The PDK used here is IHP SG13G2 with a modified .lib file: the timing, capacitance and power values were changed, while the .lef, .gds and wire RC files are unchanged. All results below are for the modified .lib, and differ from what the original PDK gives.

File: src/rtl/uart_pkg.sv
// Shared UART definitions: TX state encoding, data-length decode, line levels.
// UART_TX_BREAK_EN adds the BREAK state.
package uart_pkg;

  localparam logic MARK  = 1'b1;
  localparam logic SPACE = 1'b0;

  typedef enum logic [2:0] {
    IDLE   = 3'd0,
    START  = 3'd1,
    DATA   = 3'd2,
    PARITY = 3'd3,
    STOP_0 = 3'd4,
    STOP_1 = 3'd5
`ifdef UART_TX_BREAK_EN
    ,
    BREAK  = 3'd6
`endif
  } tx_state_e;

  // Frame data-bit count from the register code; anything unrecognised means 5.
  function automatic logic [3:0] data_len(input logic [3:0] code);
    case (code)
      4'd6:    data_len = 4'd6;
      4'd7:    data_len = 4'd7;
      4'd8:    data_len = 4'd8;
      default: data_len = 4'd5;
    endcase
  endfunction

endpackage

File: src/rtl/tx_shift_register.sv
// TX datapath: word load, LSB-first shift, sent-bit counter and running parity.
module tx_shift_register #(
  parameter int DATA_W = 8,
  parameter int CNT_W  = 4
) (
  input  logic              clk,
  input  logic              rst,
  input  logic              i_load,
  input  logic              i_shift,
  input  logic [DATA_W-1:0] i_data,
  output logic              o_bit0,
  output logic              o_bit1,
  output logic [CNT_W-1:0]  o_cnt,
  output logic              o_par_nxt
);

  logic [DATA_W-1:0] r_shift;
  logic [CNT_W-1:0]  r_cnt;
  logic              r_par;

  always_ff @(posedge clk or posedge rst) begin
    if (rst) begin
      r_shift <= '0;
      r_cnt   <= '0;
      r_par   <= 1'b0;
    end else if (i_load) begin
      r_shift <= i_data;
      r_cnt   <= '0;
      r_par   <= 1'b0;
    end else if (i_shift) begin
      r_shift <= {1'b0, r_shift[DATA_W-1:1]};
      r_par   <= r_par ^ r_shift[0];
      r_cnt   <= r_cnt + CNT_W'(1);
    end
  end

  assign o_bit0    = r_shift[0];
  assign o_bit1    = r_shift[1];
  assign o_cnt     = r_cnt;
  // Parity including the bit currently on the line.
  assign o_par_nxt = r_par ^ r_shift[0];

endmodule

File: src/rtl/uart_tx_fsm.sv
// UART transmit FSM: pops FIFO words and serialises start/data/parity/stop bits.
// Optional UART_TX_BREAK_EN adds a tx_break input and BREAK state.
module uart_tx_fsm
  import uart_pkg::*;
#(
  parameter int DATA_W = 8,
  parameter int CNT_W  = 4
) (
  input  logic              PCLK,
  input  logic              PRESET,
  input  logic              baud_tick,
  input  logic              TXen,
  input  logic [3:0]        number_data_transmit,
  input  logic              parity_bit_mode,
  input  logic              parity_odd,
  input  logic              stop_bit_twice,
  input  logic [DATA_W-1:0] tx_data,
  input  logic              tx_data_valid,
`ifdef UART_TX_BREAK_EN
  input  logic              tx_break,
`endif
  output logic              ctrl_tx_buffer,
  output logic              tx_out,
  output logic              tx_busy,
  output logic              tx_done
);

  tx_state_e        r_state, w_nxt;
  logic             r_tx_out, w_tx_nxt;
  logic             r_armed;
  logic [CNT_W-1:0] r_len;
  logic             r_par_en, r_par_odd, r_stop2;
  logic             w_tick, w_can_pop, w_pop, w_done, w_shift, w_eof, w_last;
  logic             w_bit0, w_bit1, w_par_nxt;
  logic [CNT_W-1:0] w_cnt;
`ifdef UART_TX_BREAK_EN
  logic             r_brk;
`endif

  tx_shift_register #(.DATA_W(DATA_W), .CNT_W(CNT_W)) u_shift (
    .clk      (PCLK),
    .rst      (PRESET),
    .i_load   (w_pop),
    .i_shift  (w_shift),
    .i_data   (tx_data),
    .o_bit0   (w_bit0),
    .o_bit1   (w_bit1),
    .o_cnt    (w_cnt),
    .o_par_nxt(w_par_nxt)
  );

  // r_armed masks a tick landing on the first edge after reset release.
  assign w_tick    = baud_tick & r_armed;
  assign w_can_pop = TXen & tx_data_valid;
  assign w_last    = (w_cnt + CNT_W'(1)) == r_len;

  always_comb begin
    w_nxt    = r_state;
    w_tx_nxt = r_tx_out;
    w_pop    = 1'b0;
    w_shift  = 1'b0;
    w_eof    = 1'b0;
    if (w_tick) begin
      case (r_state)
        IDLE: begin
`ifdef UART_TX_BREAK_EN
          if (tx_break) begin
            w_nxt    = BREAK;
            w_tx_nxt = SPACE;
          end else
`endif
          if (w_can_pop) begin
            w_pop    = 1'b1;
            w_nxt    = START;
            w_tx_nxt = SPACE;
          end
        end
        START: begin
          w_nxt    = DATA;
          w_tx_nxt = w_bit0;
        end
        DATA: begin
          w_shift = 1'b1;
          if (!w_last) begin
            w_tx_nxt = w_bit1;
          end else if (r_par_en) begin
            w_nxt    = PARITY;
            w_tx_nxt = w_par_nxt ^ r_par_odd;
          end else begin
            w_nxt    = STOP_0;
            w_tx_nxt = MARK;
          end
        end
        PARITY: begin
          w_nxt    = STOP_0;
          w_tx_nxt = MARK;
        end
        STOP_0: begin
          if (r_stop2) begin
            w_nxt    = STOP_1;
            w_tx_nxt = MARK;
          end else begin
            w_eof = 1'b1;
          end
        end
        STOP_1: w_eof = 1'b1;
`ifdef UART_TX_BREAK_EN
        BREAK: begin
          if (!tx_break) begin
            w_nxt    = STOP_0;
            w_tx_nxt = MARK;
          end
        end
`endif
        default: begin
          w_nxt    = IDLE;
          w_tx_nxt = MARK;
        end
      endcase
    end
    // End of frame chains straight into the next start bit when a word waits.
    if (w_eof) begin
      if (w_can_pop) begin
        w_pop    = 1'b1;
        w_nxt    = START;
        w_tx_nxt = SPACE;
      end else begin
        w_nxt    = IDLE;
        w_tx_nxt = MARK;
      end
    end
  end

`ifdef UART_TX_BREAK_EN
  assign w_done = w_eof & ~r_brk;
`else
  assign w_done = w_eof;
`endif

  always_ff @(posedge PCLK or posedge PRESET) begin
    if (PRESET) begin
      r_state   <= IDLE;
      r_tx_out  <= MARK;
      r_armed   <= 1'b0;
      r_len     <= CNT_W'(5);
      r_par_en  <= 1'b0;
      r_par_odd <= 1'b0;
      r_stop2   <= 1'b0;
    end else begin
      r_state  <= w_nxt;
      r_tx_out <= w_tx_nxt;
      r_armed  <= 1'b1;
      if (w_pop) begin
        r_len     <= CNT_W'(data_len(number_data_transmit));
        r_par_en  <= parity_bit_mode;
        r_par_odd <= parity_odd;
        r_stop2   <= stop_bit_twice;
      end
    end
  end

`ifdef UART_TX_BREAK_EN
  always_ff @(posedge PCLK or posedge PRESET) begin
    if (PRESET)                                r_brk <= 1'b0;
    else if (w_tick && r_state == IDLE && tx_break) r_brk <= 1'b1;
    else if (w_eof)                            r_brk <= 1'b0;
  end
`endif

  assign ctrl_tx_buffer = w_pop;
  assign tx_done        = w_done;
  assign tx_out         = r_tx_out;
  assign tx_busy        = (r_state != IDLE);

endmodule

File: config.mk
export PLATFORM = ihp-sg13g2
export DESIGN_NAME = uart_tx_fsm
export DESIGN_NICKNAME = d
export VERILOG_FILES = /design/src/rtl/uart_pkg.sv /design/src/rtl/tx_shift_register.sv /design/src/rtl/uart_tx_fsm.sv
export SDC_FILE = /design/constraint.sdc
export NUM_CORES = 1
export LEC_CHECK = 0
export ABC_AREA = 1
export CAP_MARGIN = 20
export CELL_PAD_IN_SITES_DETAIL_PLACEMENT = 0
export CELL_PAD_IN_SITES_GLOBAL_PLACEMENT = 1
export CORE_MARGIN = 18
export CORE_UTILIZATION = 47
export DETAILED_ROUTE_END_ITERATION = 6
export DONT_BUFFER_PORTS = 1
export LIB_FILES = /design/modified/sg13g2_stdcell_typ_1p20V_25C.lib
export PLACE_DENSITY_LB_ADDON = 0.3
export SYNTH_ARGS = -nofsm -noshare
export SYNTH_HDL_FRONTEND = slang
export SYNTH_SLANG_ARGS = --single-unit
File: constraint.sdc
create_clock -name PCLK -period 1.6 [get_ports PCLK]
set_clock_uncertainty 0.1 [all_clocks]
set_input_delay 0.32 -clock PCLK [delete_from_list [all_inputs] [get_ports PCLK]]
set_output_delay 0.32 -clock PCLK [all_outputs]
set_load 0.05 [all_outputs]
File: ihp-sg13g2_excerpts/config.mk
# From ihp-sg13g2/config.mk (excerpt)
# The design's config.mk overrides what is set with ?=.
export DONT_USE_CELLS += \
sg13g2_lgcp_1 \
sg13g2_sighold \
sg13g2_slgcp_1 \
sg13g2_dfrbp_2
export IO_PLACER_V ?= Metal2
export IO_PLACER_H ?= Metal3
export MIN_ROUTING_LAYER    ?= Metal2
export MAX_ROUTING_LAYER    ?= Metal5
File: ihp-sg13g2_excerpts/tech.lef
# From ihp-sg13g2/lef/sg13g2_tech.lef (excerpt)
LAYER Metal1
  TYPE ROUTING ;
  DIRECTION HORIZONTAL ;
  PITCH 0.42 ;
  WIDTH 0.16 ;
END Metal1
LAYER Metal2
  TYPE ROUTING ;
  DIRECTION VERTICAL ;
  PITCH 0.48 ;
  WIDTH 0.20 ;
END Metal2
LAYER Metal3
  TYPE ROUTING ;
  DIRECTION HORIZONTAL ;
  PITCH 0.42 ;
  WIDTH 0.20 ;
END Metal3
LAYER Metal4
  TYPE ROUTING ;
  DIRECTION VERTICAL ;
  PITCH 0.48 ;
  WIDTH 0.20 ;
END Metal4
LAYER Metal5
  TYPE ROUTING ;
  DIRECTION HORIZONTAL ;
  PITCH 0.42 ;
  WIDTH 0.20 ;
END Metal5
# From ihp-sg13g2/lef/sg13g2_stdcell.lef (excerpt)
SITE CoreSite
  CLASS CORE ;
  SIZE 0.48 BY 3.78 ;
END CoreSite
File: ihp-sg13g2_excerpts/setRC.tcl
# From ihp-sg13g2/setRC.tcl (excerpt)
# kohm/um and pF/um, for estimates until the routed wires are extracted.
set_layer_rc -layer Metal2 -resistance 2.53519E-03 -capacitance 1.69121E-04
set_layer_rc -layer Metal3 -resistance 1.54329E-03 -capacitance 1.82832E-04
set_layer_rc -layer Metal4 -resistance 6.31424E-04 -capacitance 1.66454E-04
set_layer_rc -layer Metal5 -resistance 6.84051E-04 -capacitance 8.57431E-05
set_wire_rc -signal -resistance 2.07259E-03 -capacitance 1.73072E-04
set_wire_rc -clock -resistance 2.48603E-03 -capacitance 1.44812E-04
File: ihp-sg13g2_excerpts/modified/cells.lib
/* modified .lib: these are not the original PDK's values */
/* An excerpt, not the whole library; the values are the modified ones that the flow read. It holds,
   for a selection of cell families, the type with the most total area after synthesis of the first
   run. Some cells of the worst setup path after synthesis of the first run are included. Delay
   tables are given for some arcs of that path, cut to the rows and columns near its slews and
   loads. Of an arc's conditions, only those that set its delay on the path are kept. Further tables
   are examples, with their first few index points only. Other cells, attributes and tables are
   omitted. */
/* /design/modified/sg13g2_stdcell_typ_1p20V_25C.lib (modified) */
library (sg13g2_stdcell_typ_1p20V_25C) {
  delay_model : table_lookup;
  capacitive_load_unit (1,pf);
  leakage_power_unit : "1pW";
  time_unit : "1ns";
  voltage_unit : "1V";
  nom_voltage : 1.2;
  power_lut_template (POWER_7x7ds1) {
    variable_1 : input_transition_time;
    variable_2 : total_output_net_capacitance;
  }
  lu_table_template (TIMING_DELAY_7x7ds1) {
    variable_1 : input_net_transition;
    variable_2 : total_output_net_capacitance;
  }
  power_lut_template (passive_POWER_7x1ds1) {
    variable_1 : input_transition_time;
  }
  cell (sg13g2_a21oi_2) {
    area : 14.5152;
    pin (Y) {
      direction : "output";
      function : "!((A1*A2)+B1)";
      max_capacitance : 0.6;
      timing () {
        related_pin : "A2";
        timing_sense : negative_unate;
        timing_type : combinational;
        cell_rise (TIMING_DELAY_7x7ds1) {
          index_1 ("0.174, 0.3294");
          index_2 ("0.001, 0.0468");
          values ( \
            "0.129513, 0.337967", \
            "0.157609, 0.405328" \
          );
        }
      }
    }
    pin (A1) {
      direction : "input";
      capacitance : 0.00621995;
      rise_capacitance : 0.00616118;
      fall_capacitance : 0.00627872;
    }
    pin (A2) {
      direction : "input";
      capacitance : 0.0065059;
      rise_capacitance : 0.00660336;
      fall_capacitance : 0.00640844;
    }
    pin (B1) {
      direction : "input";
      capacitance : 0.00603492;
      rise_capacitance : 0.00618637;
      fall_capacitance : 0.00588346;
    }
  }
  cell (sg13g2_a22oi_1) {
    area : 10.8486;
    cell_leakage_power : 106.926;
    pin (Y) {
      direction : "output";
      function : "!((A1*A2)+(B1*B2))";
      max_capacitance : 0.3;
    }
    pin (A1) {
      direction : "input";
      capacitance : 0.00332086;
      rise_capacitance : 0.00329621;
      fall_capacitance : 0.00334552;
    }
    pin (A2) {
      direction : "input";
      capacitance : 0.00331239;
      rise_capacitance : 0.00336735;
      fall_capacitance : 0.00325743;
    }
    pin (B1) {
      direction : "input";
      capacitance : 0.00325052;
      rise_capacitance : 0.0033973;
      fall_capacitance : 0.00310375;
    }
    pin (B2) {
      direction : "input";
      capacitance : 0.00322647;
      rise_capacitance : 0.00329431;
      fall_capacitance : 0.00315864;
    }
  }
  cell (sg13g2_and3_1) {
    area : 12.7008;
    cell_leakage_power : 89.4638;
    pin (X) {
      direction : "output";
      function : "(A*B*C)";
      max_capacitance : 0.3;
      timing () {
        related_pin : "A";
        timing_sense : positive_unate;
        timing_type : combinational;
        cell_rise (TIMING_DELAY_7x7ds1) {
          index_1 ("0.0186, 0.0966");
          index_2 ("0.001, 0.0234");
          values ( \
            "0.137548, 0.253227", \
            "0.186201, 0.302662" \
          );
        }
      }
    }
    pin (A) {
      direction : "input";
      capacitance : 0.00223143;
      rise_capacitance : 0.00222517;
      fall_capacitance : 0.00223769;
    }
    pin (B) {
      direction : "input";
      capacitance : 0.00221268;
      rise_capacitance : 0.00224975;
      fall_capacitance : 0.00217562;
    }
    pin (C) {
      direction : "input";
      capacitance : 0.00221978;
      rise_capacitance : 0.00226742;
      fall_capacitance : 0.00217215;
    }
  }
  cell (sg13g2_buf_2) {
    area : 9.072;
    cell_leakage_power : 172.468;
    pin (X) {
      direction : "output";
      function : "A";
      max_capacitance : 0.6;
      timing () {
        related_pin : "A";
        timing_sense : positive_unate;
        timing_type : combinational;
        cell_rise (TIMING_DELAY_7x7ds1) {
          index_1 ("0.0966, 0.174, 0.3294");
          index_2 ("0.078, 0.1296, 0.216");
          values ( \
            "0.250128, 0.336409, 0.480607", \
            "0.281056, 0.367444, 0.511692", \
            "0.327346, 0.413231, 0.5571" \
          );
        }
      }
    }
    pin (A) {
      direction : "input";
      capacitance : 0.00311692;
      rise_capacitance : 0.00316897;
      fall_capacitance : 0.00306487;
    }
  }
  cell (sg13g2_dfrbpq_1) {
    area : 48.9888;
    cell_leakage_power : 352.256;
    pin (Q) {
      direction : "output";
      function : "IQ";
      max_capacitance : 0.3;
      timing () {
        related_pin : "CLK";
        timing_sense : non_unate;
        timing_type : rising_edge;
        cell_fall (TIMING_DELAY_7x7ds1) {
          index_1 ("0.0186, 0.0966");
          index_2 ("0.001, 0.0234");
          values ( \
            "0.160456, 0.217483", \
            "0.19957, 0.256727" \
          );
        }
      }
    }
    pin (CLK) {
      direction : "input";
      capacitance : 0.00310204;
      rise_capacitance : 0.00332567;
      fall_capacitance : 0.00284114;
      internal_power () {
        rise_power (passive_POWER_7x1ds1) {
          index_1 ("0.0186, 0.0966, 0.174");
          values ( \
            "0.00806416, 0.00778216, 0.00780144" \
          );
        }
      }
    }
    pin (D) {
      direction : "input";
      capacitance : 0.00158997;
      rise_capacitance : 0.00157867;
      fall_capacitance : 0.00160129;
    }
    pin (RESET_B) {
      direction : "input";
      capacitance : 0.00569706;
      rise_capacitance : 0.00570818;
      fall_capacitance : 0.00568779;
    }
    ff (IQ,IQN) {
      clear : "RESET_B'";
      clocked_on : "CLK";
      next_state : "D";
    }
  }
  cell (sg13g2_inv_1) {
    area : 5.4432;
    cell_leakage_power : 50.4026;
    pin (Y) {
      direction : "output";
      function : "!(A)";
      max_capacitance : 0.3;
      timing () {
        related_pin : "A";
        timing_sense : negative_unate;
        timing_type : combinational;
        cell_rise (TIMING_DELAY_7x7ds1) {
          index_1 ("0.0186, 0.0966");
          index_2 ("0.001, 0.0234");
          values ( \
            "0.0257059, 0.106121", \
            "0.0497917, 0.159224" \
          );
        }
      }
      internal_power () {
        related_pin : "A";
        rise_power (POWER_7x7ds1) {
          index_1 ("0.0186, 0.0966, 0.174");
          index_2 ("0.001, 0.0234");
          values ( \
            "0.00151837, 0.00195253", \
            "0.00151792, 0.00171085", \
            "0.0017014, 0.00165515" \
          );
        }
      }
    }
    pin (A) {
      direction : "input";
      capacitance : 0.0026954;
      rise_capacitance : 0.00274405;
      fall_capacitance : 0.00264677;
    }
  }
  cell (sg13g2_mux2_1) {
    area : 18.144;
    cell_leakage_power : 160.12;
    pin (X) {
      direction : "output";
      function : "(!S*A0)+(S*A1)";
      max_capacitance : 0.3;
      timing () {
        related_pin : "S";
        timing_sense : negative_unate;
        timing_type : combinational;
        when : "(A0 * !A1)";
        cell_fall (TIMING_DELAY_7x7ds1) {
          index_1 ("0.0966, 0.174, 0.3294");
          index_2 ("0.001, 0.0234");
          values ( \
            "0.168552, 0.233237", \
            "0.189401, 0.25397", \
            "0.219306, 0.283968" \
          );
        }
      }
    }
    pin (A0) {
      direction : "input";
      capacitance : 0.00258591;
      rise_capacitance : 0.0026254;
      fall_capacitance : 0.00254641;
    }
    pin (A1) {
      direction : "input";
      capacitance : 0.00268269;
      rise_capacitance : 0.00272202;
      fall_capacitance : 0.00264336;
    }
    pin (S) {
      direction : "input";
      capacitance : 0.00469679;
      rise_capacitance : 0.00473983;
      fall_capacitance : 0.00465375;
    }
  }
  cell (sg13g2_nand2_1) {
    area : 7.2576;
    cell_leakage_power : 56.0595;
    pin (Y) {
      direction : "output";
      function : "!(A*B)";
      max_capacitance : 0.3;
      internal_power () {
        related_pin : "B";
        rise_power (POWER_7x7ds1) {
          index_1 ("0.0186, 0.0966");
          index_2 ("0.001, 0.0234");
          values ( \
            "0.00178388, 0.0019188", \
            "0.00164437, 0.00179431" \
          );
        }
      }
    }
    pin (A) {
      direction : "input";
      capacitance : 0.00282821;
      rise_capacitance : 0.00286909;
      fall_capacitance : 0.00278734;
    }
    pin (B) {
      direction : "input";
      capacitance : 0.00291856;
      rise_capacitance : 0.00303411;
      fall_capacitance : 0.002803;
    }
  }
  cell (sg13g2_nand2_2) {
    area : 10.8864;
    pin (Y) {
      direction : "output";
      function : "!(A*B)";
      max_capacitance : 0.6;
      timing () {
        related_pin : "A";
        timing_sense : negative_unate;
        timing_type : combinational;
        cell_fall (TIMING_DELAY_7x7ds1) {
          index_1 ("0.0966, 0.174");
          index_2 ("0.0468, 0.078");
          values ( \
            "0.173283, 0.241935", \
            "0.20996, 0.282824" \
          );
        }
      }
    }
    pin (A) {
      direction : "input";
      capacitance : 0.00547979;
      rise_capacitance : 0.00557054;
      fall_capacitance : 0.00538905;
    }
    pin (B) {
      direction : "input";
      capacitance : 0.00559887;
      rise_capacitance : 0.00583326;
      fall_capacitance : 0.00536447;
    }
  }
  cell (sg13g2_nor2_2) {
    area : 10.8864;
    cell_leakage_power : 112.785;
    pin (Y) {
      direction : "output";
      function : "!(A+B)";
      max_capacitance : 0.3;
      timing () {
        related_pin : "A";
        timing_sense : negative_unate;
        timing_type : combinational;
        cell_rise (TIMING_DELAY_7x7ds1) {
          index_1 ("0.0186, 0.0966");
          index_2 ("0.001, 0.0234");
          values ( \
            "0.0622435, 0.167801", \
            "0.0991104, 0.216299" \
          );
        }
      }
    }
    pin (A) {
      direction : "input";
      capacitance : 0.00737022;
      rise_capacitance : 0.00731215;
      fall_capacitance : 0.00742828;
    }
    pin (B) {
      direction : "input";
      capacitance : 0.00711749;
      rise_capacitance : 0.00730392;
      fall_capacitance : 0.00693104;
    }
  }
  cell (sg13g2_o21ai_1) {
    area : 9.072;
    cell_leakage_power : 74.7176;
    pin (Y) {
      direction : "output";
      function : "!((A1+A2)*B1)";
      max_capacitance : 0.3;
      timing () {
        related_pin : "A1";
        timing_sense : negative_unate;
        timing_type : combinational;
        cell_rise (TIMING_DELAY_7x7ds1) {
          index_1 ("0.0186, 0.0966, 0.174");
          index_2 ("0.001, 0.0234, 0.039");
          values ( \
            "0.115636, 0.386875, 0.572602", \
            "0.164953, 0.442935, 0.629153", \
            "0.197019, 0.490913, 0.677812" \
          );
        }
      }
    }
    pin (A1) {
      direction : "input";
      capacitance : 0.00404586;
      rise_capacitance : 0.00415702;
      fall_capacitance : 0.0039347;
    }
    pin (A2) {
      direction : "input";
      capacitance : 0.00400872;
      rise_capacitance : 0.00423305;
      fall_capacitance : 0.00378439;
    }
    pin (B1) {
      direction : "input";
      capacitance : 0.00385156;
      rise_capacitance : 0.00395954;
      fall_capacitance : 0.00374357;
    }
  }
  cell (sg13g2_or3_1) {
    area : 12.7008;
    cell_leakage_power : 113.388;
    pin (X) {
      direction : "output";
      function : "(A+B+C)";
      max_capacitance : 0.3;
      timing () {
        related_pin : "A";
        timing_sense : positive_unate;
        timing_type : combinational;
        cell_rise (TIMING_DELAY_7x7ds1) {
          index_1 ("0.0186, 0.0966, 0.174");
          index_2 ("0.001, 0.0234");
          values ( \
            "0.0877967, 0.179788", \
            "0.143401, 0.235929", \
            "0.181205, 0.275218" \
          );
        }
      }
    }
    pin (A) {
      direction : "input";
      capacitance : 0.00236075;
      rise_capacitance : 0.00237038;
      fall_capacitance : 0.00235113;
    }
    pin (B) {
      direction : "input";
      capacitance : 0.00230014;
      rise_capacitance : 0.00233359;
      fall_capacitance : 0.0022667;
    }
    pin (C) {
      direction : "input";
      capacitance : 0.0021868;
      rise_capacitance : 0.00227444;
      fall_capacitance : 0.00209917;
    }
  }
  cell (sg13g2_tiehi) {
    area : 7.2576;
    cell_leakage_power : 62.1307;
    pin (L_HI) {
      direction : "output";
      function : "1";
    }
  }
  cell (sg13g2_xnor2_1) {
    area : 14.5152;
    cell_leakage_power : 186.976;
    pin (Y) {
      direction : "output";
      function : "!(A^B)";
      max_capacitance : 0.3;
      timing () {
        related_pin : "A";
        timing_sense : non_unate;
        timing_type : combinational;
        cell_rise (TIMING_DELAY_7x7ds1) {
          index_1 ("0.0186, 0.0966, 0.174");
          index_2 ("0.001, 0.0234");
          values ( \
            "0.0685391, 0.234883", \
            "0.103242, 0.275415", \
            "0.124799, 0.310422" \
          );
        }
      }
    }
    pin (A) {
      direction : "input";
      capacitance : 0.00522826;
      rise_capacitance : 0.00525913;
      fall_capacitance : 0.0051974;
    }
    pin (B) {
      direction : "input";
      capacitance : 0.00473213;
      rise_capacitance : 0.00475194;
      fall_capacitance : 0.00471232;
    }
  }
}
Results with the modified .lib:
; ---- After elaboration in Yosys (flattened, before gate mapping)
; Cells that the tools add are included.
; W data, S select, Z words.
[totals]
reg_bits = 25
in_bits = 20
output_inout_bits = 4
wordCells = 67
[classes]
add_sub_neg = 1
n_eq_ne = 13
mux = 33
bitwise_logic = 4
n_reduce_logical = 6
[op_table]
columns = operator, n
row1 = $mux W1, 19
row2 = $mux W3, 6
row3 = $pmux W3 S6, 1
row4 = $mux W8, 2
row5 = $pmux W4 S3, 1
row6 = $ne A3 B3 Y1 const B, 3
row7 = $eq A4 B3 Y1 const B, 2
row8 = $mux W4, 2
row9 = $eq A3 B2 Y1 const B, 2
row10 = $eq A3 B3 Y1 const B, 2
row11 = $pmux W1 S5, 1
row12 = $reduce_and A5 Y1, 1
row13 = $add A4 B1 Y4 const B, 1
row14 = $eq A4 B4 Y1, 1
row15 = $eq A4 B4 Y1 const B, 1
row16 = $reduce_and A4 Y1, 1
row17 = $reduce_bool A2 Y1, 2
row18 = $eq A3 B1 Y1 const B, 1
row19 = $logic_not A3 Y1, 1
row20 = $reduce_bool A3 Y1, 1
row21 = $and A1 B1 Y1, 2
row22 = $ne A2 B2 Y1 const B, 1
row23 = $pmux W1 S2, 1
row24 = $xor A1 B1 Y1, 2

; ---- Logic depth before layout (Yosys ltp)
; Gate-level depths: netlist of the first run.
[depth]
ltp_word = 7
depth_mapped = 14

; ---- Modules after synthesis
; From an unflattened synthesis of the first run, not the netlist that was laid out.
[hier_totals]
hier_cells = 192
hier_area_um2 = 2636.3
[modules_own_cells]
columns = module, instances, cells_per_inst, area_each_um2, seq_area_each_um2
row1 = uart_tx_fsm, 1, 116, 1498.7, 587.9
row2 = tx_shift_register, 1, 76, 1137.6, 636.9

; ---- Least setup slack after synthesis of the first run
; OpenSTA, ideal clock, no wires.
[synth_timing]
path_type = reg-to-reg
start = reg r_state[1]
end = reg r_par_odd
setup_time_ns = 0.127
arrival_ns = 1.319
setup_slack_ns = 0.055
path_stages_with_launch = 6
synth_period_minus_slack_ns = 1.545
cell_sequence = dfrbpq_1 nor2_2 nand2_2 a21oi_2 buf_2 mux2_1
[synth_via]
elab_chain_cells = 5
[synth_lines]
columns = element, line_no
row1 = start: declaration, uart_tx_fsm.sv:28  ; tx_state_e r_state, w_nxt;
row2 = start signal: assignment, uart_tx_fsm.sv:150  ; r_state <= w_nxt;
row3 = $logic_not A3 Y1, uart_tx_fsm.sv:64  ; case (r_state)
row4 = $mux W1, uart_tx_fsm.sv:64
row5 = $mux W1, uart_tx_fsm.sv:63  ; if (w_tick) begin
row6 = $mux W1, uart_tx_fsm.sv:123  ; if (w_can_pop) begin
row7 = $mux W1 *, uart_tx_fsm.sv:122  ; if (w_eof) begin
row8 = via ctrl_tx_buffer, uart_tx_fsm.sv:22  ; output logic ctrl_tx_buffer,
row9 = end signal: assignment, uart_tx_fsm.sv:156  ; r_par_odd <= parity_odd;
row10 = end: declaration, uart_tx_fsm.sv:32  ; logic r_par_en, r_par_odd, r_stop2;
; The timed path passes the listed nets; every way through them passes the cells marked *.
; A chain may end at the register's enable or synchronous reset.

; ---- Worst setup path after layout of the first run
[layout_timing]
start = reg r_state[0]
end = out ctrl_tx_buffer
[layout_via]
elab_chain_cells = 5
[layout_lines]
columns = element, line_no
row1 = $logic_not A3 Y1, uart_tx_fsm.sv:64
row2 = $mux W1, uart_tx_fsm.sv:64
row3 = $mux W1, uart_tx_fsm.sv:63
row4 = $mux W1, uart_tx_fsm.sv:123
row5 = $mux W1 *, uart_tx_fsm.sv:122
row6 = end: declaration, uart_tx_fsm.sv:22
; Mark *: on every way between the ends. The rest lies on a longest branch, timed or not.

; ---- Cells and area after synthesis of the first run, for the excerpt's cell types
[synth_cells_by_type]
columns = cell_type, n, area_um2
row1 = dfrbpq_1, 25, 1224.7
row2 = nand2_1, 64, 464.5
row3 = inv_1, 35, 190.5
row4 = o21ai_1, 10, 90.7
row5 = a22oi_1, 4, 43.4
row6 = mux2_1, 2, 36.3
row7 = nand2_2, 2, 21.8
row8 = buf_2, 2, 18.1
row9 = a21oi_2, 1, 14.5
row10 = xnor2_1, 1, 14.5
row11 = and3_1, 1, 12.7
row12 = or3_1, 1, 12.7
row13 = nor2_2, 1, 10.9
row14 = tiehi, 1, 7.3
row15 = other types (11), 40, 382.8
row16 = all cells, 190, 2545.5

; ---- Cell delays on the worst setup path before layout of the first run
; OpenSTA, ideal clock, no wires.
[synth_path_start]
path_type = reg-to-reg
launch_clock_arrival_ns = 0.0000
[synth_arcs]
columns = cell_type, arc, edge_in_out, in_slew_ns, load_pF, cell_delay_ns
row1 = dfrbpq_1, CLK -> Q, rise -> fall, 0.0000, 0.0206, 0.2009
row2 = nor2_2, A -> Y, fall -> rise, 0.0734, 0.0083, 0.1253
row3 = nand2_2, A -> Y, rise -> fall, 0.0993, 0.0597, 0.2029
row4 = a21oi_2, A2 -> Y, fall -> rise, 0.1910, 0.0340, 0.2860
row5 = buf_2, A -> X, rise -> rise, 0.2412, 0.0809, 0.3060
row6 = mux2_1, S -> X, rise -> fall, 0.2090, 0.0016, 0.1979
[synth_path_end]
arrival_ns = 1.3189
required_ns = 1.3735
setup_slack_ns = 0.0546

Results with the modified .lib:
==> results.py, run 1 <==
metrics = {
    "synthesis": {
        "netlist.area_leader.share": 0.481,
        "synthesis.nets": 210,
        "ys_types": 25,
        "syn-instance-count": 190,
        "syn_avg_cell_area_um2": 13.4,
        "synthTopCellsByCount": "nand2_1 (64), inv_1 (35), dfrbpq_1 (25)",
        "yosysMostFrequentCell": "nand2_1",
        "synth-main-ff-cell": "dfrbpq_1",
        "synth_top_area_cell": "dfrbpq_1",
        "ys_warn_count": 1,
        "synth-seq-cells": 25,
        "synth_area_mm2": 0.00255,
        "synthTopCellsByArea": "dfrbpq_1 (48%), nand2_1 (18%), inv_1 (7.5%), nand3_1 (7.1%), o21ai_1 (3.6%)",
        "ys_seq_area_frac": 0.481,
    },
    "power": {
        "p_seq_frac": 0.523,
        "switching_share": 0.325,
        "powerDensity_mw_per_mm2": 692,
        "p_sw_mw": 0.616,
        "ir_drop_uv": 5710,
        "clkPwrFrac": 0.173,
        "internal_power_mw": 1.28,
        "combPwrFrac": 0.304,
        "leakagePower_nw": 165,
    },
    "global_route": {
        "grt_pass1_vias": 1122,
        "grt_pass1_wl_mm": 6.70,
        "antenna_found_initial": 0,
        "globalRouteTotalUtil": 0.0508,
        "metal3_usage": 0.0778,
        "grt_max_degree": 9,
        "use_metal2": 0.132,
        "grt.busiest_layer": "Metal2",
        "grt-ovfl-total": 0,
        "grtUsagemetal4": 0,
    },
    "min_path": {
        "hold_path_startpoint": "parity_odd",
        "hold_depth": 1,
        "hold_end": "r_par_odd",
        "min-delay-path-class": "input pin to flip-flop",
    },
    "worst_setup_path": {
        "arrival_ns": 1.07,
        "worstPathMaxFanout": 6,
        "reg2reg_to": "r_len[0]",
        "required_ns": 1.18,
        "cp-end-kind": "output port",
        "regToRegSetupSlack_ns": 0.12,
        "critical_path_class": "flip-flop to output port",
        "rr_worst_depth": 9,
        "r2r_start": "r_state[0]",
        "cp-start-kind": "flip-flop",
    },
    "sta": {
        "max_freq_mhz": 671,
        "hold_viol_final": 0,
        "setup_viol": 0,
        "tightest_slew_ns": 0.290,
        "slew_viol_final": 0,
        "maxSlewHeadroom": 0.885,
        "period_share": 0.931,
        "min_period_ns": 1.49,
        "drv_fanout": 0,
    },
    "clock_network": {
        "clock_latency_ns": 0.25,
        "cts_tree": "done",
        "ctsHoldBuffers": 0,
        "clk_path_buf_depth": 2,
        "cts.sinks": 25,
        "cts_buffers": 5,
        "root_buffer": "buf_4",
        "cts.clk_slew.worst_paths_ns": 0.06,
        "cts_max_level": 2,
    },
    "routing": {
        "wl_per_cell_um": 20.1,
        "wl_mm": 4.18,
        "dr_total_vias": 1153,
        "remaining_drc_errors": 0,
        "drt_iter0_drc": 45,
        "first_pass_iters": 4,
        "drt.antenna.violating_nets": 0,
        "avgViaCountPerCell": 5.54,
    },
    "status": {
        "outcome": "finished clean",
    },
    "floorplanning": {
        "ios": 24,
        "start_util": 0.486,
        "die_x_um": 110,
        "rows": 19,
        "tap_cells": 0,
        "die_area_mm2": 0.0120,
        "dieHeight_um": 110,
        "coreArea_mm2": 0.00524,
    },
    "final_layout": {
        "final_cells": 208,
        "diodes": 0,
        "fin_nets": 227,
        "final_util": 0.523,
        "synthToLayoutAreaGrowth_pct": 7.70,
        "n_fill_cell": 322,
        "drive_gt1_frac": 0.125,
    },
    "flow_run": {
        "drv_cap": 0,
    },
    "place": {
        "portBuffers": 0,
        "place_inst": 198,
        "gp_congestion": 0.503,
        "hpwlAfterDp_mm": 3.39,
    },
}
critical path, cell delays in order (launching register included):
cell	delay, ns
dfrbpq_2	0.24
inv_2	0.06
nand2_1	0.04
nand3_1	0.13
a21oi_2	0.19
buf_8	0.17
power by group through the flow:
stage | Clock, mW | Combinational, mW | Sequential (mW)
finish | 0.328 | 0.577 | 0.991
global route | 0.359 | 0.662 | 1.02
CTS | 0.332 | 0.580 | 0.989
detailed placement | 0 | 0.579 | 0.998
global placement | 0 | 0.565 | 0.990
floorplan | 0 | 0.480 | 0.960
stage by stage:
| step | hold WS [ns] | area, um^2 | TNS (ns) | setup slack [ns] | total power, mW |
|---|---|---|---|---|---|
| floorplan | 0.196 | 2550 | 0 | 0.0546 | 1.44 |
| CTS | 0.0902 | 2710 | 0 | 0.00224 | 1.90 |
| detailed placement | 0.213 | 2610 | 0 | 0.0984 | 1.58 |
| global placement | 0.211 | 2610 | 0 | 0.152 | 1.56 |
| global route | 0.0803 | 2740 | -0.0107 | -0.00554 | 2.04 |
| finish | 0.0940 | 2740 | 0 | 0.110 | 1.90 |
registers in the layout, indices dropped and copies added (netlist names), 3 cells and up:
signal and flops:
r_len 4, u_shift.r_shift 8, u_shift.o_cnt 4, r_state 3
kinds of logic (layout without fill, tap and decap cells):
kind of cell,after synthesis,after routing,synth area share
buf+inv,43,61,0.103
flops,25,25,0.481
xor+xnor,2,2,0.0114
compound gates,20,20,0.0791
other cells,1,1,0.00285
mux,2,2,0.0143
simple gates,97,97,0.308
area by class of cell:
type,instances,area (um^2),share of cell area
Sequential cell,25,1230,0.449
Multi-Input combinational cell,121,1050,0.383
Inverter,40,236,0.0860
Timing Repair Buffer,13,118,0.0430
Clock buffer,8,99.8,0.0364
Tie cell,1,7.26,0.00265
timing repair:
item	4_1_cts	5_1_grt
setup buffers	0	2
pin swaps	0	3
endpoints found under the setup margin	1	6
gates resized for setup	1	4
endpoints found under the hold margin	0	0
per-layer routing:
| metal | wire length [um] | share of wire |
|---|---|---|
| Metal2 | 2350 | 0.56 |
| Metal3 | 1740 | 0.42 |
| Metal4 | 89 | 0.021 |
| Metal5 | 0 | 0 |
layout by cell type (no fill, tap or decap), types with 2 or more instances in the layout:
| master | Yosys | final |
|---|---|---|
| dfrbpq_1 | 25 | 22 |
| mux2_1 | 2 | 2 |
| inv_2 | 4 | 4 |
| o21ai_1 | 10 | 10 |
| buf_4 | 1 | 5 |
| buf_1 | 0 | 8 |
| nand3b_1 | 2 | 2 |
| dfrbpq_2 | 0 | 3 |
| buf_2 | 2 | 7 |
| a21o_1 | 2 | 2 |
| inv_1 | 35 | 34 |
| a22oi_1 | 4 | 4 |
| nand3_1 | 20 | 20 |
| a21oi_1 | 3 | 3 |
| nand2b_1 | 4 | 4 |
| nand2_1 | 64 | 64 |
| nand2_2 | 2 | 2 |
| inv_4 | 1 | 2 |
how the worst max path moves through the flow:
| stage | start | to | slack, ns | depth (start not counted) |
|---|---|---|---|---|
| after floorplan | r_state[1] | r_par_odd | 0.05 | 5 |
| after global placement | u_shift.o_cnt[0] | r_state[2] | 0.15 | 12 |
| after detailed placement | u_shift.o_cnt[0] | r_state[1] | 0.1 | 12 |
| after CTS | r_state[0] | ctrl_tx_buffer | 0.002 | 5 |
| after global routing | r_state[1] | u_shift.r_shift[6] | -0.006 | 10 |
| final | r_state[0] | ctrl_tx_buffer | 0.11 | 5 |
Power figures use the tool's default switching activity.
==> inputs of run 2 (changes only) <==
--- a/config.mk
+++ b/config.mk
@@ -9,8 +9,8 @@
 export CAP_MARGIN = 20
 export CELL_PAD_IN_SITES_DETAIL_PLACEMENT = 0
 export CELL_PAD_IN_SITES_GLOBAL_PLACEMENT = 1
-export CORE_MARGIN = 18
 export CORE_UTILIZATION = 47
+export CTS_CLUSTER_SIZE = 6
 export DETAILED_ROUTE_END_ITERATION = 6
 export DONT_BUFFER_PORTS = 1
 export LIB_FILES = /design/modified/sg13g2_stdcell_typ_1p20V_25C.lib
==> constraint.sdc (replaced) <==
create_clock -name PCLK -period 1.4 [get_ports PCLK]
set_clock_uncertainty 0.1 [all_clocks]
set_input_delay 0.28 -clock PCLK [delete_from_list [all_inputs] [get_ports PCLK]]
set_output_delay 0.28 -clock PCLK [all_outputs]
set_load 0.05 [all_outputs]
Results with the modified .lib:
==> results.py, run 2 (synthesis results as in run 1) <==
metrics = {
    "status": {
        "outcome": "finished with violations",
        "violations": "setup timing",
    },
    "worst_setup_path": {
        "critical_path_class": "flip-flop to output port",
        "regToRegSetupSlack_ns": 0,
        "cp-start-kind": "flip-flop",
        "r2r_start": "r_state[0]",
        "cp-end-kind": "output port",
        "critical_path.cell_chain": "inv_4 -> nand2_2 -> nand3_1 -> a21oi_2 -> buf_8",
        "required_ns": 1.02,
        "crit_start": "r_state[0]",
        "arrival_ns": 1.05,
        "cpPeakStageDelay_ns": 0.23,
        "critPathSlowestCell": "dfrbpq_2",
        "worstPathMaxFanout": 8,
    },
    "sta": {
        "drv_fanout": 0,
        "slew_viol_final": 0,
        "tightest_slew_ns": 0.301,
        "rsz0062_at_grt": "true",
        "setup_viol": 1,
        "worst_slack_ns": -0.0302,
        "period_share": 1.02,
        "hold_viol_final": 0,
        "maxSlewHeadroom": 0.880,
        "tns_ns": -0.0302,
        "min_period_ns": 1.43,
        "max_freq_mhz": 699,
    },
    "final_layout": {
        "diodes": 0,
        "final_util": 0.573,
        "largest-register": "u_shift.r_shift",
        "final_common_cell": "nand2_1",
        "synthToLayoutAreaGrowth_pct": 18.0,
        "largest_reg_flops": 8,
        "layout_common_cells": "nand2_1 (49), inv_1 (25), nand3_1 (20), dfrbpq_1 (20), nand2_2 (17)",
        "final_cells": 223,
        "finalInstanceArea_mm2": 0.00300,
        "fin_nets": 242,
        "drive_gt1_frac": 0.287,
    },
    "min_path": {
        "min-delay-path-class": "input pin to flip-flop",
        "hold_path_startpoint": "stop_bit_twice",
    },
    "power": {
        "combPwrFrac": 0.366,
        "p_seq_frac": 0.473,
        "switching_share": 0.335,
        "ir_drop_uv": 12000,
        "p_sw_mw": 0.793,
        "leakagePower_nw": 146,
        "powerDensity_mw_per_mm2": 789,
        "internal_power_mw": 1.58,
        "clkPwrFrac": 0.161,
    },
    "clock_network": {
        "cts_buffers": 5,
        "cts_max_level": 2,
        "cts.sinks": 25,
        "ctsHoldBuffers": 0,
        "cts.clk_slew.worst_paths_ns": 0.06,
        "clk_path_buf_depth": 2,
        "clock_latency_ns": 0.24,
        "cts_tree": "done",
        "root_buffer": "buf_4",
    },
    "place": {
        "place_inst": 200,
        "portBuffers": 0,
        "placement.cell_area_mm2": 0.00262,
        "gp_congestion": 0.491,
        "hpwlAfterDp_mm": 3.31,
        "dp_slack_ns": -0.0230,
    },
    "floorplanning": {
        "die_area_mm2": 0.0118,
        "tap_cells": 0,
        "coreArea_mm2": 0.00524,
        "ios": 24,
        "dieHeight_um": 109,
        "start_util": 0.486,
        "die_x_um": 109,
        "rows": 19,
    },
    "routing": {
        "drt_iter0_drc": 76,
        "wl_mm": 4.42,
        "dr_total_vias": 1196,
        "remaining_drc_errors": 0,
        "first_pass_iters": 4,
        "avgViaCountPerCell": 5.36,
        "wl_per_cell_um": 19.8,
        "drt.antenna.violating_nets": 0,
    },
    "global_route": {
        "antenna_found_initial": 0,
        "grt-ovfl-total": 0,
        "globalRouteTotalUtil": 0.0529,
        "grt_max_degree": 9,
        "grt_pass1_vias": 1234,
        "grt_pass1_wl_mm": 7.13,
    },
    "flow_run": {
        "drv_cap": 0,
    },
}
## run 2: layout make-up
| cell class | instances | area, um^2 |
|---|---|---|
| fill | 322 | 2240 |
| timing repair buffer | 28 | 276 |
| sequential | 25 | 1230 |
| clock buffer | 8 | 99.8 |
| multi-input combinational | 121 | 1120 |
| inverter | 40 | 270 |
| tie | 1 | 7.26 |
## run 2: power by group through the flow
stage	sequential (mW)	combinational, mW	clock [mW]
6_report	1.12	0.867	0.382
5_1_grt	1.15	0.965	0.418
4_1_cts	1.12	0.731	0.389
3_5_place_dp	1.13	0.685	0
3_3_place_gp	1.12	0.667	0
2_1_floorplan	1.10	0.560	0
## run 2: metal layers
metal | wire (um) | vias to the layer above | track usage
Metal2 | 2460 | 520 | 0.135
Metal3 | 1930 | 10 | 0.0838
Metal4 | 28 | 0 | 0
Metal1 | - | 666 | -
Metal5 | 0 | - | 0
## run 2: worst max-delay path: cells and delay by family (launching register included)
| kind | cells | cell delay, ns |
|---|---|---|
| AO/OA/AOI/OAI | 1 | 0.21 |
| AND/OR/NAND/NOR | 2 | 0.16 |
| flip-flops | 1 | 0.23 |
| buffers and inverters | 2 | 0.22 |
## run 2: final timing paths
kind,to,depth (start not counted)
setup / recovery,ctrl_tx_buffer,5
hold / removal,r_stop2,1
setup reg to reg,u_shift.r_shift[4],11
hold reg to reg,u_shift.r_shift[2],2
max in group asynchronous,u_shift.o_cnt[0],2
min in group asynchronous,r_state[1],1
## run 2: through the flow
stage               total power [mW]  hold slack [ns]
floorplan                       1.66            0.196
global placement                1.79            0.211
detailed placement              1.81            0.214
CTS                             2.24           0.0518
global route                    2.53           0.0331
finish                          2.37           0.0573
## run 2: what timing repair did
| action | in CTS | in global routing |
|---|---|---|
| gates resized for setup | 12 | 37 |
| setup buffers | 10 | 9 |
| pin swaps | 4 | 5 |
| setup endpoints to repair | 9 | 26 |
==> inputs of run 3 (changes only) <==
--- a/config.mk
+++ b/config.mk
@@ -6,13 +6,14 @@
 export NUM_CORES = 1
 export LEC_CHECK = 0
 export ABC_AREA = 1
+export BUFFER_PORTS_ARGS = -buffer_cell sg13g2_buf_2
 export CAP_MARGIN = 20
 export CELL_PAD_IN_SITES_DETAIL_PLACEMENT = 0
 export CELL_PAD_IN_SITES_GLOBAL_PLACEMENT = 1
-export CORE_UTILIZATION = 47
+export CORE_UTILIZATION = 43
+export CTS_BUF_LIST = sg13g2_buf_4 sg13g2_buf_8 sg13g2_buf_16
 export CTS_CLUSTER_SIZE = 6
 export DETAILED_ROUTE_END_ITERATION = 6
-export DONT_BUFFER_PORTS = 1
 export LIB_FILES = /design/modified/sg13g2_stdcell_typ_1p20V_25C.lib
 export PLACE_DENSITY_LB_ADDON = 0.3
 export SYNTH_ARGS = -nofsm -noshare
Results with the modified .lib:
==> results.py, run 3 (synthesis results as in run 1) <==
metrics = {
    "sta": {
        "min_period_ns": 1.46,
        "slew_viol_final": 0,
        "rsz0062_at_grt": "true",
        "period_share": 1.04,
        "setup_viol": 10,
        "drv_fanout": 0,
        "worst_slack_ns": -0.0587,
        "max_freq_mhz": 686,
        "maxSlewHeadroom": 0.897,
        "hold_viol_final": 0,
        "holdWs_ns": 0.128,
        "tightest_slew_ns": 0.259,
    },
    "worst_setup_path": {
        "critical_path_class": "flip-flop to output port",
        "cp-end-kind": "output port",
        "cpPeakStageDelay_ns": 0.23,
        "regToRegSetupSlack_ns": -0.06,
        "critPathSlowestCell": "dfrbpq_2",
        "worstPathMaxFanout": 3,
        "cp-start-kind": "flip-flop",
        "required_ns": 1.02,
        "critical_path.cell_chain": "inv_4 -> nand2_2 -> nand3_1 -> a21oi_2 -> buf_8 -> buf_16",
        "arrival_ns": 1.08,
    },
    "place": {
        "dp_slack_ns": 0.00157,
        "gp_congestion": 0.491,
        "portBuffers": 23,
        "place_inst": 233,
        "hpwlAfterDp_mm": 3.69,
    },
    "power": {
        "p_sw_mw": 0.851,
        "power_mw": 2.48,
        "switching_share": 0.343,
        "clkPwrFrac": 0.138,
        "powerDensity_mw_per_mm2": 718,
        "internal_power_mw": 1.63,
        "ir_drop_uv": 6870,
        "p_seq_frac": 0.456,
        "combPwrFrac": 0.406,
        "leakagePower_nw": 146,
    },
    "clock_network": {
        "cts_buffers": 5,
        "cts.clk_slew.worst_paths_ns": 0.06,
        "ctsHoldBuffers": 0,
        "root_buffer": "buf_4",
        "cts.sinks": 25,
        "cts_max_level": 2,
        "clk_path_buf_depth": 2,
        "clock_latency_ns": 0.25,
        "cts_tree": "done",
    },
    "final_layout": {
        "fin_nets": 273,
        "final_common_cell": "nand2_1",
        "largest-register": "u_shift.r_shift",
        "synthToLayoutAreaGrowth_pct": 35.6,
        "n_fill_cell": 301,
        "largest_reg_flops": 8,
        "final_util": 0.630,
        "seq_area_mm2": 0.00123,
        "diodes": 0,
        "layout_common_cells": "nand2_1 (48), inv_1 (30), buf_2 (30), dfrbpq_1 (21), nand3_1 (20)",
        "drive_gt1_frac": 0.343,
        "multi_input_area_mm2": 0.00112,
        "final_cells": 254,
    },
    "floorplanning": {
        "dieHeight_um": 112,
        "die_area_mm2": 0.0125,
        "start_util": 0.464,
        "ios": 24,
        "rows": 19,
        "tap_cells": 0,
        "die_x_um": 112,
        "coreArea_mm2": 0.00548,
    },
    "global_route": {
        "grt_pass1_vias": 1388,
        "globalRouteTotalUtil": 0.0552,
        "antenna_found_initial": 0,
        "grt_max_degree": 9,
        "grt-ovfl-total": 0,
        "grt_pass1_wl_mm": 7.67,
    },
    "routing": {
        "metal2_length_mm": 3.04,
        "wl_metal4_um": 90,
        "dr_wl_metal3_mm": 2.06,
        "drt_iter0_drc": 69,
        "dr_total_vias": 1354,
        "first_pass_iters": 4,
        "wl_per_cell_um": 20.5,
        "wl_mm": 5.20,
        "remaining_drc_errors": 0,
        "drt.antenna.violating_nets": 0,
        "avgViaCountPerCell": 5.33,
    },
    "status": {
        "outcome": "finished with violations",
        "violations": "setup timing",
    },
    "flow_run": {
        "drv_cap": 0,
    },
    "min_path": {
        "min-delay-path-class": "input pin to flip-flop",
    },
}
-- run 3: cell count changes in the layout (fill, tap and decap cells not counted), sizes merged --
cell / previous run / this run
inv: 40 / 43
buf: 36 / 64
-- run 3: worst paths after layout --
kind	from	end	cells after the start
max in group asynchronous	PRESET	u_shift.r_shift[7]	3
min in group asynchronous	PRESET	r_state[2]	2
min	stop_bit_twice	r_stop2	2
max reg2reg	r_state[0]	u_shift.o_cnt[3]	12
max	r_state[0]	ctrl_tx_buffer	6
min reg2reg	u_shift.r_shift[1]	u_shift.r_shift[1]	2
-- run 3: critical path, delay by kind of cell, from the launching register on --
| family | cells | cell delay [ns] |
|---|---|---|
| simple gates | 2 | 0.15 |
| flops | 1 | 0.23 |
| compound gates | 1 | 0.16 |
| buf+inv | 3 | 0.29 |
-- run 3: repair_timing --
item	4_1_cts	5_1_grt
pin swaps	2	6
endpoints found under the setup margin	4	27
setup buffers	4	9
cloned	0	0
resized for setup	13	49
-- run 3: metal layers --
metal,vias up,track usage,part of all wire
Metal3,16,0.0849,0.40
Metal4,0,0,0.017
Metal2,602,0.143,0.59
Metal1,736,-,-
Metal5,-,0,0
-- run 3: per-stage QoR --
step / area, um^2 / TNS (ns)
CTS: 3120 / -0.496
detailed placement: 2930 / 0
floorplan: 2570 / -0.502
global placement: 2930 / 0
global route: 3450 / -1.64
finish: 3450 / -0.224
-- run 3: power by group through the flow --
stage                     combinational (mW)  clock, mW  sequential [mW]
final                                   1.01      0.343             1.13
after global routing                    1.11      0.380             1.15
after CTS                              0.815      0.349             1.11
after detailed placement               0.770          0             1.13
after global placement                 0.749          0             1.12
after floorplan                        0.560          0             1.10
-- run 3: layout make-up --
class,instances,area share
multi-input combinational,121,0.325
clock buffer,5,0.0210
sequential,25,0.357
clock inverter,3,0.00473
inverter,40,0.0772
timing repair buffer,59,0.213
tie,1,0.00210
